$ cat src/rtl/nibble_pkg.sv
// Shared constants and FSM state type for the nibble assembler.
package nibble_pkg;

  localparam int LANES      = 4;
  localparam int FIFO_DEPTH = 4;
  localparam int LANE_W     = 32;
  localparam int NIBBLE_W   = 4;
  localparam int HALF_W     = LANES * NIBBLE_W;
  localparam int WORD_W     = 2 * HALF_W;
  localparam int PTR_W      = 2;
  localparam int CNT_W      = 3;

  typedef enum logic {
    LOW  = 1'b0,
    HIGH = 1'b1
  } asm_state_e;

endpackage

$ cat src/rtl/nibble_fifo.sv
// Four-entry, 32-bit FIFO with a combinational head and an occupancy count.
module nibble_fifo
  import nibble_pkg::*;
(
  input  logic              clk,
  input  logic              reset_L,
  input  logic              push,
  input  logic [WORD_W-1:0] push_data,
  input  logic              pop,
  output logic [WORD_W-1:0] head_data,
  output logic [CNT_W-1:0]  count
);

  logic [WORD_W-1:0] mem_q [FIFO_DEPTH];
  logic [PTR_W-1:0]  wr_ptr_q, wr_ptr_d;
  logic [PTR_W-1:0]  rd_ptr_q, rd_ptr_d;
  logic [CNT_W-1:0]  count_q, count_d;
  logic              do_push, do_pop;

  // Guard against overflow/underflow even if the parent misbehaves.
  assign do_push = push && (count_q != CNT_W'(FIFO_DEPTH));
  assign do_pop  = pop && (count_q != '0);

  always_comb begin
    wr_ptr_d = wr_ptr_q;
    rd_ptr_d = rd_ptr_q;
    count_d  = count_q;
    if (do_push) wr_ptr_d = wr_ptr_q + 1'b1;
    if (do_pop)  rd_ptr_d = rd_ptr_q + 1'b1;
    if (do_push && !do_pop)      count_d = count_q + 1'b1;
    else if (!do_push && do_pop) count_d = count_q - 1'b1;
  end

  always_ff @(posedge clk or negedge reset_L) begin
    if (!reset_L) begin
      wr_ptr_q <= '0;
      rd_ptr_q <= '0;
      count_q  <= '0;
      for (int i = 0; i < FIFO_DEPTH; i++) mem_q[i] <= '0;
    end else begin
      wr_ptr_q <= wr_ptr_d;
      rd_ptr_q <= rd_ptr_d;
      count_q  <= count_d;
      if (do_push) mem_q[wr_ptr_q] <= push_data;
    end
  end

  assign head_data = mem_q[rd_ptr_q];
  assign count     = count_q;

endmodule

$ cat src/rtl/nibble_assembler.sv
// Packs pairs of 4-lane nibble sets into 32-bit words and queues them in a FIFO.
// Optional sticky lane-overflow flag err_out when NIBBLE_ASM_ERR_EN is defined.
module nibble_assembler
  import nibble_pkg::*;
(
  input  logic                          clk,
  input  logic                          reset_L,
  input  logic [LANES-1:0][LANE_W-1:0]  NIBBLE_IN,
  input  logic                          in_valid,
  output logic                          in_ready,
  input  logic                          flush,
  output logic [WORD_W-1:0]             word_out,
  output logic                          out_valid,
  input  logic                          out_ready,
  output logic [CNT_W-1:0]              fifo_count
`ifdef NIBBLE_ASM_ERR_EN
  ,
  output logic                          err_out
`endif
);

  asm_state_e        state_q;
  logic [HALF_W-1:0] hold_q;
  logic [HALF_W-1:0] half_word;
  logic [LANES-1:0]  lane_overflow;
  logic              fifo_full, accept, flush_push, push, pop;
  logic [WORD_W-1:0] push_data;

  genvar gi;
  generate
    for (gi = 0; gi < LANES; gi++) begin : g_lane
      assign half_word[gi*NIBBLE_W +: NIBBLE_W] = NIBBLE_IN[gi][NIBBLE_W-1:0];
      assign lane_overflow[gi] = |NIBBLE_IN[gi][LANE_W-1:NIBBLE_W];
    end
  endgenerate

  assign fifo_full  = (fifo_count == CNT_W'(FIFO_DEPTH));
  // In LOW an accept only loads the hold register, so a full FIFO need not stall it.
  assign in_ready   = !flush && ((state_q == LOW) || !fifo_full);
  assign accept     = in_valid && in_ready;
  assign flush_push = flush && (state_q == HIGH) && !fifo_full;
  assign push       = (accept && (state_q == HIGH)) || flush_push;
  assign push_data  = flush_push ? {{HALF_W{1'b0}}, hold_q} : {half_word, hold_q};
  assign out_valid  = (fifo_count != '0);
  assign pop        = out_valid && out_ready;

  always_ff @(posedge clk or negedge reset_L) begin
    if (!reset_L) begin
      state_q <= LOW;
      hold_q  <= '0;
    end else begin
      case (state_q)
        LOW: begin
          if (accept) begin
            hold_q  <= half_word;
            state_q <= HIGH;
          end
        end
        HIGH: begin
          if (accept || flush_push) state_q <= LOW;
        end
        default: state_q <= LOW;
      endcase
    end
  end

`ifdef NIBBLE_ASM_ERR_EN
  logic err_q;

  always_ff @(posedge clk or negedge reset_L) begin
    if (!reset_L)                     err_q <= 1'b0;
    else if (accept && |lane_overflow) err_q <= 1'b1;
  end

  assign err_out = err_q;
`else
  logic unused_lane_overflow;
  assign unused_lane_overflow = |lane_overflow;
`endif

  nibble_fifo u_fifo (
    .clk       (clk),
    .reset_L   (reset_L),
    .push      (push),
    .push_data (push_data),
    .pop       (pop),
    .head_data (word_out),
    .count     (fifo_count)
  );

endmodule
$ cat config.mk
export PLATFORM = ihp-sg13g2
export DESIGN_NAME = nibble_assembler
export DESIGN_NICKNAME = d
export VERILOG_FILES = /design/src/rtl/nibble_pkg.sv /design/src/rtl/nibble_fifo.sv /design/src/rtl/nibble_assembler.sv
export SDC_FILE = /design/constraint.sdc
export NUM_CORES = 1
export LEC_CHECK = 0
export BUFFER_PORTS_ARGS = -buffer_cell sg13g2_buf_4
export CAP_MARGIN = 20
export CORE_AREA = 20 20 228 231
export CTS_CLUSTER_DIAMETER = 60
export DETAILED_ROUTE_END_ITERATION = 16
export DIE_AREA = 0 0 248 251
export PLACE_DENSITY_LB_ADDON = 0.08
export SLEW_MARGIN = 20
export SYNTH_ARGS = -nofsm -noshare
export SYNTH_HDL_FRONTEND = slang
export SYNTH_SLANG_ARGS = --single-unit
$ cat constraint.sdc
create_clock -name clk -period 1 [get_ports clk]
set_input_delay 0.05 -clock clk [delete_from_list [all_inputs] [get_ports clk]]
set_output_delay 0.05 -clock clk [all_outputs]
set_load 0.05 [all_outputs]
# Word-level counts from Yosys, hierarchy flattened
# Cells that the tools add are included.
dict set report word_totals {
  register_bits 152
  out_inout_bits 37
  elab_cells 54
}
dict set report classes {
  add_sub_neg 4
  magnitude_cmp 3
  eq_ne 2
  muxes 12
  bitwise_logic 3
  reduce_logical 21
}
# op n
set op_table {}
lappend op_table {{bitwise mux 128 bit} 1}
lappend op_table {{2-to-1 mux 32 bit} 4}
lappend op_table {{binary-select mux 32 bit (select 2 bit)} 1}
lappend op_table {{demux 32 bit (select 2 bit)} 1}
lappend op_table {{logical AND 1 bit} 11}
lappend op_table {{greater-or-equal comparator 3 bit, second input constant} 2}
lappend op_table {{2-to-1 mux 3 bit} 2}
lappend op_table {{inverter 2 -> 3 bit} 2}
lappend op_table {{adder 2 x 1 -> 2 bit, second input constant} 2}
lappend op_table {{logical NOT 1 bit} 4}
lappend op_table {{adder 3 x 1 -> 3 bit, second input constant} 1}
lappend op_table {{equality test 3 bit, second input constant} 1}
lappend op_table {{logical OR 1 bit} 3}
lappend op_table {{less-than comparator 3 x 1 -> 1 bit, second input constant} 1}
lappend op_table {{!= test 3 bit, second input constant} 1}
lappend op_table {{nonzero test 3 bit} 1}
lappend op_table {{subtractor 3 x 1 -> 3 bit, second input constant} 1}
lappend op_table {{2-to-1 mux 1 bit} 2}
lappend op_table {{one-hot mux 1 bit (2 select lines)} 1}
lappend op_table {{AND reduction 2 bit} 1}
lappend op_table {{nonzero test 2 bit} 1}
lappend op_table {{inverter 1 bit} 1}

# Depth between registers and ports, before layout
# Gate-level depths: netlist (run 1).
dict set report logic_depth {
  depth_word 12
  depth_mapped 7
  mapped_depth_nobuf 4
}

# Cells and area by module
# Synthesis (run 1) repeated with hierarchy kept, for this count alone.
dict set report hier_totals {
  cells_unflattened 427
  area_unflattened_um2 12811.5
}
# mod n_inst cells_per_inst area_each_um2 seq_area_each_um2
set by_module_without_submodules {}
lappend by_module_without_submodules {nibble_fifo 1 362 11363.6 6613.5}
lappend by_module_without_submodules {nibble_assembler 1 65 1447.9 832.8}

# Least setup slack after synthesis (run 1)
# OpenSTA, ideal clock, no wires.
dict set report synth_path {
  kind {register -> register}
  startpoint {reg u_fifo.count_q[1], in the netlist u_fifo.count[1]}
  endpoint {reg u_fifo.mem_q[26] (netlist name)}
  setup_ns 0.122
  t_arrival_ns 1.171
  path_slack_ns -0.293
  stages_incl_launch_ff 8
  period_less_slack_ns 1.293
  cell_sequence {dfrbpq_1 -> buf_2 -> nor2_2 -> a21oi_2 -> and3_1 -> buf_8 -> buf_8 -> mux2_1}
}
dict set report synth_between {
  elab_chain_len 8
  elab_cells_between_ends 12
  cone_classes {eq/ne: 2; mux: 2; reduce/logical: 8}
}
# element line
set synth_rtl {}
lappend synth_rtl {{from (decl)} nibble_fifo.sv:17} ;# logic [CNT_W-1:0] count_q, count_d;
lappend synth_rtl {{from (signal assigned)} nibble_fifo.sv:43} ;# count_q <= count_d;
lappend synth_rtl {{equality test 3 bit} nibble_assembler.sv:37} ;# assign fifo_full = (fifo_count == CNT_W'(FIFO_DEPTH));
lappend synth_rtl {{logical NOT 1 bit} {nibble_assembler.sv:39, nibble_assembler.sv:41}}
lappend synth_rtl {{logical OR 1 bit} nibble_assembler.sv:39} ;# assign in_ready = !flush && ((state_q == LOW) || !fifo_full);
lappend synth_rtl {{logical AND 1 bit} nibble_assembler.sv:39}
lappend synth_rtl {{logical AND 1 bit} nibble_assembler.sv:40} ;# assign accept = in_valid && in_ready;
lappend synth_rtl {{logical AND 1 bit} nibble_assembler.sv:42} ;# assign push = (accept && (state_q == HIGH)) || flush_push;
lappend synth_rtl {{logical OR 1 bit} nibble_assembler.sv:42}
lappend synth_rtl {{logical AND 1 bit} nibble_fifo.sv:21} ;# assign do_push = push && (count_q != CNT_W'(FIFO_DEPTH));
lappend synth_rtl {{to (signal, indexed assignment)} nibble_fifo.sv:44} ;# if (do_push) mem_q[wr_ptr_q] <= push_data;
lappend synth_rtl {{to (decl)} nibble_fifo.sv:14} ;# logic [WORD_W-1:0] mem_q [FIFO_DEPTH];
# Several ways; a longest one is shown, not always the timed one.
# A chain may end at the register's enable or synchronous reset.

# Final worst setup path (run 1)
dict set report layout_path {
  startpoint {reg u_fifo.rd_ptr_q[0]}
  endpoint {out word_out[26]}
}
dict set report layout_between {
  elab_chain_len 4
}
# element line
set layout_rtl {}
lappend layout_rtl {{from (decl)} nibble_fifo.sv:16} ;# logic [PTR_W-1:0] rd_ptr_q, rd_ptr_d;
lappend layout_rtl {{from (signal assigned)} nibble_fifo.sv:42} ;# rd_ptr_q <= rd_ptr_d;
lappend layout_rtl {{inverter 2 -> 3 bit (implied by the code)} nibble_fifo.sv:48} ;# assign head_data = mem_q[rd_ptr_q];
lappend layout_rtl {{binary-select mux 32 bit (select 2 bit)} nibble_fifo.sv:48}
lappend layout_rtl {{2-to-1 mux 32 bit (implied by the code) (2 in series)} nibble_fifo.sv:48}
lappend layout_rtl {{to (decl)} nibble_assembler.sv:12} ;# output logic [WORD_W-1:0] word_out,
# No other way between the ends. The select of a mux whose other input is x is not followed.

==> run_results.csv, run 1 <==
group,metric,value,unit
outcome,status,"finished, violations left",
outcome,violations,"max-fanout violations, negative setup slack",
synth,yosysSeqAreaShare,0.600,
timing,tns,-11.59,ns
synth,yosys_warnings,1,
setup_path,cp-end-kind,"primary output",
synth,syn_area,12400,um2
setup_path,critical_path_class,"flip-flop to primary output",
global_route,grt_pass1_wl,36.6,mm
clock_network,cts_root_buf,"buf_8",
clock_network,tritoncts,"done",
setup_path,cp_cell_sequence,"buf_4, buf_16, mux4_1, buf_8",
layout,nets,749,
die,fp.dieW,248,um
route,drt-pass1-iter-count,4,
setup_path,critPathBufInv,3,
synth,synthFlopType,"dfrbpq_1",
route,vias,3936,
setup_path,r2r_slack,-0.08,ns
timing,setup_viol,160,
place,dpl.hpwl,17.4,mm
route,route.final.wire_length,24.1,mm
die,die_h,251,um
setup_path,path_max_fanout,7,
route,drt_drc_violations_left,0,
timing,finalCritPeriodShare,1.22,
die,initial_core_util,0.287,
timing,drv_slew,0,
synth,ys_ff_latch,152,
layout,seqCellArea,7460,um2
power,p_total,32.5,mW
layout,instances_no_fill,623,
die,num_io_pins,170,
clock_network,clock_path_buffers,3,
timing,drv_fanout,1,
route,drt_iter0_markers,76,
synth,netlist_instances,413,
die,tap_cells,0,
global_route,grt_pass1_vias,4721,
route,avgViaCountPerCell,6.32,
timing,rsz0062_at_grt,"yes",
route,avgRoutedWirePerCell,38.7,um
layout,final_common_cell,"dfrbpq_1",
timing,fin_worst_skew,0.00453,ns
timing,finalHoldViolations,0,
global_route,grt_max_degree,17,
synth,synth_cell_type_count,28,
clock_network,cts.clk_slew.worst_paths,0.03,ns
place,gp_congestion,0.487,
global_route,grt_overflow_total,0,
timing,slew_headroom,0.907,
layout,layout.cells.most_common_list,"147 x dfrbpq_1, 145 x mux2_1, 77 x buf_8",
min_path,hp-class,"input pin to flip-flop",
global_route,grt_usage,0.0535,
layout,syn_to_final_growth,35.4,%
timing,min_period,1.22,ns
setup_path,critical-path-top-delay-family,"buffers and inverters",
setup_path,crit_slowest_cell,"mux4_1",
job,drv_cap,0,
synth,synthesis.nets,546,
place,dp_cells,524,
timing,fmax,0.818,GHz
die,rows,55,
clock_network,cts.sinks,152,
clock_network,clock_latency,0.37,ns
layout,nFillCells,2510,
route,dr_wl_metal3,11.5,mm
layout,final_util,0.389,
die,dieArea,62200,um2
power,peakVddDrop,0.0135,V
die,core,43200,um2
synth,syn-mean-instance-area,30.1,um2
setup_path,cpPeakStageDelay,0.26,ns
timing,postLayoutSetupSlackWorst,-0.223,ns
setup_path,required,0.95,ns
place,io_buffers,57,
route,antenna_left,0,
power,leakagePower,1830,nW
timing,worst_slew_pin_slew,0.233,ns
layout,multi_input_area,4400,um2
route,wl_metal2,12.6,mm
clock_network,cts_buffers,49,
layout,drive_gt1_frac,0.316,
setup_path,cp-start-kind,"flip-flop",
global_route,grt_antenna_before_repair,0,
route,wl_metal4,49,um
setup_path,arrival,1.17,ns
power,p_per_area,1930,nW/um2
clock_network,htreeDepth,5,
layout,diodes,0,
routing by layer:
layer / vias up / part of all wire / global-route usage
Metal5: - / 0 / 0
Metal4: 0 / 0.0020 / 0
Metal3: 6 / 0.48 / 0.0912
Metal2: 1835 / 0.52 / 0.126
Metal1: 2095 / - / -
power by group:
part	internal, mW	total, mW	switching (mW)
sequential	12.4	13.6	1.23
clock	4.78	6.91	2.13
combinational	7.02	12.0	4.99
total	24.2	32.5	8.35
worst min-delay path: stages:
cell     delay, ns
buf_4         0.06
o21ai_1       0.13
buf_1         0.10
or3_1         0.10
a22oi_1       0.05
cells by family (layout without fill, tap and decap cells):
kind of cell,Yosys count,in the layout,share of synthesized area
buffers and inverters,32,242,0.0481
muxes,177,177,0.310
DFF,152,152,0.600
AOI/OAI and AO/OA,8,8,0.00686
xor gates and xnor gates,5,5,0.00584
and+or+nand+nor,39,39,0.0297
cells in the mapped netlist (2+ instances only):
cell / number / area share
dfrbpq_1: 152 / 0.60
mux2_1: 145 / 0.21
mux4_1: 32 / 0.098
nor2b_1: 17 / 0.012
buf_1: 9 / 0.0053
buf_8: 7 / 0.013
buf_16: 6 / 0.022
buf_2: 6 / 0.0044
a21oi_1: 4 / 0.0029
nand2_1: 4 / 0.0023
xnor2_1: 4 / 0.0047
nand3_1: 3 / 0.0022
nor2_1: 3 / 0.0018
a21oi_2: 2 / 0.0023
buf_4: 2 / 0.0023
inv_1: 2 / 0.00088
nand2b_1: 2 / 0.0015
nand3b_1: 2 / 0.0020
or3_1: 2 / 0.0020
state kept, by name, summed over array words and instances (netlist names):
register and count:
u_fifo.wr_ptr_q 2, state_q 1, hold_q 16, u_fifo.mem_q 128, u_fifo.count 3, u_fifo.rd_ptr_q 2
worst paths after layout:
kind,startpoint,depth (start not counted),endpoint
setup / recovery,u_fifo.rd_ptr_q[0]$_DFFE_PN0P_,4,word_out[26]
hold / removal,flush,5,u_fifo.count[1]$_DFFE_PN0P_
max in group asynchronous,reset_L,4,u_fifo.mem_q[76]$_DFFE_PN0P_
min in group asynchronous,reset_L,2,u_fifo.count[2]$_DFFE_PN0P_
hold reg to reg,u_fifo.mem_q[2]$_DFFE_PN0P_,1,u_fifo.mem_q[2]$_DFFE_PN0P_
setup reg to reg,u_fifo.count[0]$_DFFE_PN0P_,7,u_fifo.mem_q[89]$_DFFE_PN0P_
through the flow:
stage	instance area (um2)	worst slack (ns)	hold slack, ns
after floorplan	12500	-0.157	0.147
after global placement	13900	-0.0708	0.255
after detailed placement	13900	-0.121	0.253
after CTS	16500	-0.274	0.0819
after global routing	16800	-0.307	0.173
final	16800	-0.223	0.145
what timing repair did:
item	CTS	global route
setup buffers	13	13
pin swaps	3	7
hold buffers	20	0
hold endpoints to repair	85	0
endpoints found under the setup margin	147	165
gates resized for setup	52	46
gates cloned	0	0
final cells by class:
cell class / count / share of cell area
inverters: 2 / 0.000647
multi-input cells: 229 / 0.262
clock inverters: 8 / 0.00259
clock buffers: 50 / 0.0899
repair buffers: 182 / 0.202
flip-flops and latches: 152 / 0.443
Note: power is estimated with default switching activity, not from simulation.
==> run 2, diff against run 1 <==
--- a/config.mk
+++ b/config.mk
@@ -5,7 +5,7 @@
 export SDC_FILE = /design/constraint.sdc
 export NUM_CORES = 1
 export LEC_CHECK = 0
-export BUFFER_PORTS_ARGS = -buffer_cell sg13g2_buf_4
+export BUFFER_PORTS_ARGS = -buffer_cell sg13g2_buf_2
 export CAP_MARGIN = 20
 export CORE_AREA = 20 20 228 231
 export CTS_CLUSTER_DIAMETER = 60
@@ -16,3 +16,4 @@
 export SYNTH_ARGS = -nofsm -noshare
 export SYNTH_HDL_FRONTEND = slang
 export SYNTH_SLANG_ARGS = --single-unit
+export TNS_END_PERCENT = 1
==> run 2 against run 1 <==
Compared with the run above:
- the run still ends with max-fanout violations, negative setup slack unresolved
- global-route usage shrank 0.088 points
- register-to-register slack better by 0.02 ns
- utilization down 2.3 points
- design area down 5.9%
- largest cell class unchanged
- first-iteration DRC count up 22%
- worst hold slack got worse by 0.094 ns
- largest power group unchanged
- critical path depth unchanged
- wire length fell by 2.4%
- worst setup slack improved by 0.015 ns
- sequential power is essentially flat
- sequential cell count unchanged
==> run_results.csv, run 2 (synthesis gave the netlist of run 1 again) <==
group,metric,value,unit
clock_network,cts.clk_slew.worst_paths,0.03,ns
timing,min_period,1.21,ns
die,tap_cells,0,
die,initial_core_util,0.287,
timing,fmax,0.828,GHz
outcome,violations,"max-fanout violations, negative setup slack",
route,vias,3881,
timing,drv_fanout,1,
setup_path,path_max_fanout,6,
clock_network,tritoncts,"done",
power,p_per_area,1970,nW/um2
setup_path,cp-start-kind,"flip-flop",
layout,layout.cells.most_common_list,"147 x dfrbpq_1, 145 x mux2_1, 58 x buf_8",
route,drt-pass1-iter-count,4,
layout,top_register,"u_fifo.mem_q",
clock_network,cts.sinks,152,
route,wl_metal2,12.3,mm
place,io_buffers,57,
timing,slew_headroom,0.904,
setup_path,timing.rr.end,"u_fifo.mem_q[4]$_DFFE_PN0P_",
place,dpl.hpwl,17.1,mm
place,gp_congestion,0.484,
timing,finalHoldViolations,0,
setup_path,r2r_slack,-0.06,ns
setup_path,arrival,1.16,ns
global_route,grt_usage,0.0526,
layout,drive_gt1_frac,0.288,
setup_path,critPathBufInv,3,
die,die_h,251,um
outcome,status,"finished, violations left",
route,route.final.wire_length,23.5,mm
timing,finalCritPeriodShare,1.21,
layout,diodes,0,
clock_network,postCtsSetupRepairBufs,0,
setup_path,crit_top_cell,"buf_8",
layout,nets,724,
setup_path,rr_worst_depth,6,
clock_network,clock_path_buffers,3,
setup_path,critical_path_class,"flip-flop to primary output",
layout,nFillCells,2592,
timing,drv_slew,0,
timing,worst_slew_pin_slew,0.240,ns
die,rows,55,
setup_path,crit_slowest_cell,"mux4_1",
setup_path,required,0.95,ns
setup_path,cpPeakStageDelay,0.28,ns
setup_path,r2r_start,"state_q$_DFF_PN0_",
timing,rsz0062_at_grt,"yes",
global_route,grt_max_degree,17,
global_route,grt_pass1_wl,36.2,mm
route,wl_metal4,31,um
timing,fin_worst_skew,0.00372,ns
power,leakagePower,1860,nW
clock_network,cts_buffers,49,
layout,syn_to_final_growth,27.4,%
job,drv_cap,0,
route,drt_drc_violations_left,0,
route,antenna_left,0,
global_route,grt_overflow_total,0,
route,dr_wl_metal3,11.2,mm
clock_network,clock_latency,0.37,ns
layout,largest_register_ffs,128,
global_route,grt_antenna_before_repair,0,
layout,final_common_cell,"dfrbpq_1",
setup_path,cp_cell_sequence,"buf_8, buf_16, mux4_1, buf_8",
place,pre_cts_ws,-0.0718,ns
route,drt_iter0_markers,93,
layout,final_util,0.366,
setup_path,cp-end-kind,"primary output",
die,fp.dieW,248,um
die,num_io_pins,170,
setup_path,critical-path-top-delay-family,"buffers and inverters",
timing,postLayoutSetupSlackWorst,-0.208,ns
route,avgViaCountPerCell,6.49,
clock_network,cts_root_buf,"buf_8",
route,avgRoutedWirePerCell,39.4,um
min_path,hp-class,"input pin to async pin",
power,peakVddDrop,0.0161,V
die,core,43200,um2
clock_network,htreeDepth,5,
timing,setup_viol,125,
global_route,grt_pass1_vias,4637,
die,dieArea,62200,um2
run 2: changes by cell type in the layout (fill, tap and decap cells not counted), sizes merged:
cell         previous run  this run
buf                   212       188
dlygate4sd3            20        19
run 2: through the flow:
step           power (mW)  hold WS [ns]  instance area [um2]  setup TNS (ns)  std cells
5_1_grt              32.7        0.0561                15800          -24.10        598
6_report             31.2        0.0517                15800           -7.72        598
4_1_cts              31.5        0.0591                15800          -12.50        598
3_5_place_dp         23.5         0.258                13500           -3.79        521
2_1_floorplan        20.5         0.147                12400          -16.73        413
3_3_place_gp         23.5         0.262                13500           -4.43        521
run 2: where the power goes:
part           switching (mW)  total (mW)  internal [mW]
sequential               1.16        13.5           12.4
clock                    2.09        6.86           4.77
combinational            4.83        10.8           5.99
total                    8.08        31.2           23.1
run 2: how the worst max path moves through the flow:
| stage | from | endpoint | cells past startpoint | slack (ns) |
|---|---|---|---|---|
| global placement | state_q$_DFF_PN0_ | u_fifo.mem_q[15]$_DFFE_PN0P_ | 5 | -0.07 |
| global route | u_fifo.rd_ptr_q[0]$_DFFE_PN0P_ | word_out[31] | 4 | -0.29 |
| detailed placement | state_q$_DFF_PN0_ | u_fifo.mem_q[15]$_DFFE_PN0P_ | 5 | -0.07 |
| floorplan | u_fifo.count[1]$_DFFE_PN0P_ | u_fifo.mem_q[26]$_DFFE_PN0P_ | 7 | -0.16 |
| CTS | u_fifo.rd_ptr_q[0]$_DFFE_PN0P_ | word_out[13] | 4 | -0.25 |
| finish | u_fifo.rd_ptr_q[0]$_DFFE_PN0P_ | word_out[13] | 4 | -0.21 |
run 2: layout make-up:
| class | count | area [um2] | share of cell area |
|---|---|---|---|
| inverter | 2 | 10.9 | 0.000688 |
| clock inverter | 8 | 43.5 | 0.00275 |
| multi-input combinational | 229 | 4390 | 0.277 |
| sequential | 152 | 7460 | 0.471 |
| clock buffer | 50 | 1510 | 0.0955 |
| timing repair buffer | 157 | 2420 | 0.153 |
run 2: repair_timing:
item,in CTS,in global routing
hold buffers,19,0
hold endpoints to repair,49,0
setup endpoints to repair,156,162
pin swaps,2,0
resized for setup,53,10
run 2: worst reg2reg max path: stages (launching register included):
cell and delay [ns]:
dfrbpq_1 0.18, o21ai_1 0.09, a21oi_2 0.12, and3_2 0.19, buf_8 0.12, buf_16 0.09, mux2_1 0.15
run 2: per-layer routing:
| metal | share of wire | global-route usage | up-vias |
|---|---|---|---|
| Metal5 | 0 | 0 | - |
| Metal4 | 0.0013 | 0 | 0 |
| Metal3 | 0.48 | 0.0896 | 6 |
| Metal2 | 0.52 | 0.124 | 1834 |
| Metal1 | - | - | 2041 |
==> run 3, diff against run 2 <==
==> constraint.sdc (replaced) <==
create_clock -name clk -period 1.4 [get_ports clk]
set_input_delay 0.07 -clock clk [delete_from_list [all_inputs] [get_ports clk]]
set_output_delay 0.07 -clock clk [all_outputs]
set_load 0.05 [all_outputs]
==> run 3 against run 2 <==
Compared with the run above:
- the flow finishes with violations (max-fanout violations)
- register-to-register slack better by 0.16 ns
- wire length down 0.38%
- worst setup slack better by 0.27 ns
- largest power group unchanged
- clock power down 29%
- worst hold slack worse by 0.045 ns
- combinational power down 38%
- design area down 5.3%
==> run_results.csv, run 3 (synthesis gave the netlist of run 1 again) <==
group,metric,value,unit
power,seqPwrFrac,0.454,
timing,drv_slew,0,
setup_path,cp-end-kind,"primary output",
place,dp_cells,509,
place,gp_congestion,0.484,
timing,fin_worst_skew,0.00409,ns
route,vias,3859,
die,die_h,251,um
power,p_switching,5.66,mW
place,dpl.hpwl,16.8,mm
outcome,status,"finished, violations left",
die,core,43200,um2
clock_network,postCtsSetupRepairBufs,0,
timing,fmax,0.746,GHz
layout,top_register,"u_fifo.mem_q",
timing,finalCritPeriodShare,0.958,
power,switching_share,0.266,
die,dieArea,62200,um2
global_route,grt_usage,0.0521,
power,intPower,15.6,mW
global_route,grt_antenna_before_repair,0,
layout,final_common_cell,"dfrbpq_1",
global_route,grt_max_degree,17,
timing,setup_viol,0,
setup_path,path_max_fanout,7,
power,peakVddDrop,0.0132,V
min_path,hp-class,"input pin to async pin",
setup_path,required,1.33,ns
die,fp.dieW,248,um
power,p_total,21.3,mW
clock_network,clock_latency,0.37,ns
setup_path,arrival,1.27,ns
clock_network,cts_buffers,49,
layout,largest_register_ffs,128,
route,route.final.wire_length,23.5,mm
setup_path,cp-start-kind,"flip-flop",
timing,drv_fanout,1,
layout,drive_gt1_frac,0.253,
route,drt-pass1-iter-count,4,
global_route,grt_pass1_vias,4586,
timing,rsz0062_at_grt,"yes",
timing,worst_slew_pin_slew,0.365,ns
layout,nets,712,
timing,finalHoldViolations,0,
route,avgViaCountPerCell,6.60,
clock_network,cts_root_buf,"buf_8",
timing,slew_headroom,0.855,
power,clkPwrFrac,0.230,
die,num_io_pins,170,
power,p_per_area,1420,nW/um2
route,drt_iter0_markers,137,
layout,layout.cells.most_common_list,"152 x dfrbpq_1, 145 x mux2_1, 70 x buf_2",
job,drv_cap,0,
global_route,grt_overflow_total,0,
power,pwr-share-comb,0.316,
layout,diodes,0,
die,tap_cells,0,
clock_network,cts.sinks,152,
route,antenna_left,0,
layout,syn_to_final_growth,20.7,%
outcome,violations,"max-fanout violations",
setup_path,critical_path_class,"flip-flop to primary output",
clock_network,htreeDepth,5,
die,initial_core_util,0.287,
route,drt_drc_violations_left,0,
place,io_buffers,57,
power,leakagePower,1890,nW
layout,instances_no_fill,585,
timing,min_period,1.34,ns
clock_network,clock_path_buffers,3,
die,rows,55,
timing,tns,0,ns
clock_network,tritoncts,"done",
clock_network,cts.clk_slew.worst_paths,0.03,ns
global_route,grt_pass1_wl,35.6,mm
route,avgRoutedWirePerCell,40.1,um
-- run 3: repair_timing --
item	CTS	global route
resized for setup	6	12
pin swaps	0	0
endpoints found under the setup margin	20	66
hold endpoints to repair	28	0
hold buffers	19	0
-- run 3: final cells by class --
class,instances,area (um2)
clock buffer,49,1500
fill,2644,28200
sequential,152,7450
clock inverter,8,43.5
inverter,2,10.9
timing repair buffer,145,1610
multi-input combinational,229,4380
-- run 3: power groups by stage --
| stage | clock network (mW) | logic [mW] | registers, mW |
|---|---|---|---|
| 2_1_floorplan | 0 | 5.18 | 9.44 |
| 3_3_place_gp | 0 | 6.70 | 9.69 |
| 3_5_place_dp | 0 | 6.69 | 9.74 |
| 4_1_cts | 4.98 | 6.81 | 9.69 |
| 5_1_grt | 5.18 | 7.24 | 9.86 |
| 6_report | 4.89 | 6.73 | 9.66 |
-- run 3: worst paths after layout --
check                      depth (start not counted)  slack, ns                      startpoint                             to
max                                                4       0.06  u_fifo.rd_ptr_q[0]$_DFFE_PN0P_                   word_out[22]
max reg2reg                                        7       0.10               state_q$_DFF_PN0_   u_fifo.mem_q[66]$_DFFE_PN0P_
min reg2reg                                        1       0.31   u_fifo.mem_q[110]$_DFFE_PN0P_  u_fifo.mem_q[110]$_DFFE_PN0P_
min in group clk                                   4       0.14                           flush              state_q$_DFF_PN0_
max in group asynchronous                          3       0.91                         reset_L    u_fifo.mem_q[5]$_DFFE_PN0P_
min                                                1      0.007                         reset_L              state_q$_DFF_PN0_
-- run 3: worst max-delay path: stages, from the launching register on --
cell and delay [ns]:
dfrbpq_1 0.19, buf_4 0.17, buf_8 0.13, mux4_1 0.26
buf_2 0.15
-- run 3: stage by stage --
step	hold slack (ns)	area [um2]	worst slack, ns	utilization
2_1_floorplan	0.167	12400	0.107	-
4_1_cts	0.00352	14900	0.00391	0.345
6_report	0.00670	15000	0.0588	0.347
5_1_grt	0.00313	15000	-0.0449	0.347
3_5_place_dp	0.277	13000	0.0657	0.302
3_3_place_gp	0.275	13000	0.0655	0.302
-- run 3: routing by layer --
| metal | wire length, um | vias to the layer above | global-route usage | part of all wire |
|---|---|---|---|---|
| Metal1 | - | 2018 | - | - |
| Metal2 | 12000 | 1835 | 0.120 | 0.51 |
| Metal5 | 0 | - | 0 | 0 |
| Metal3 | 11400 | 6 | 0.0916 | 0.49 |
| Metal4 | 19 | 0 | 0 | 0.00081 |
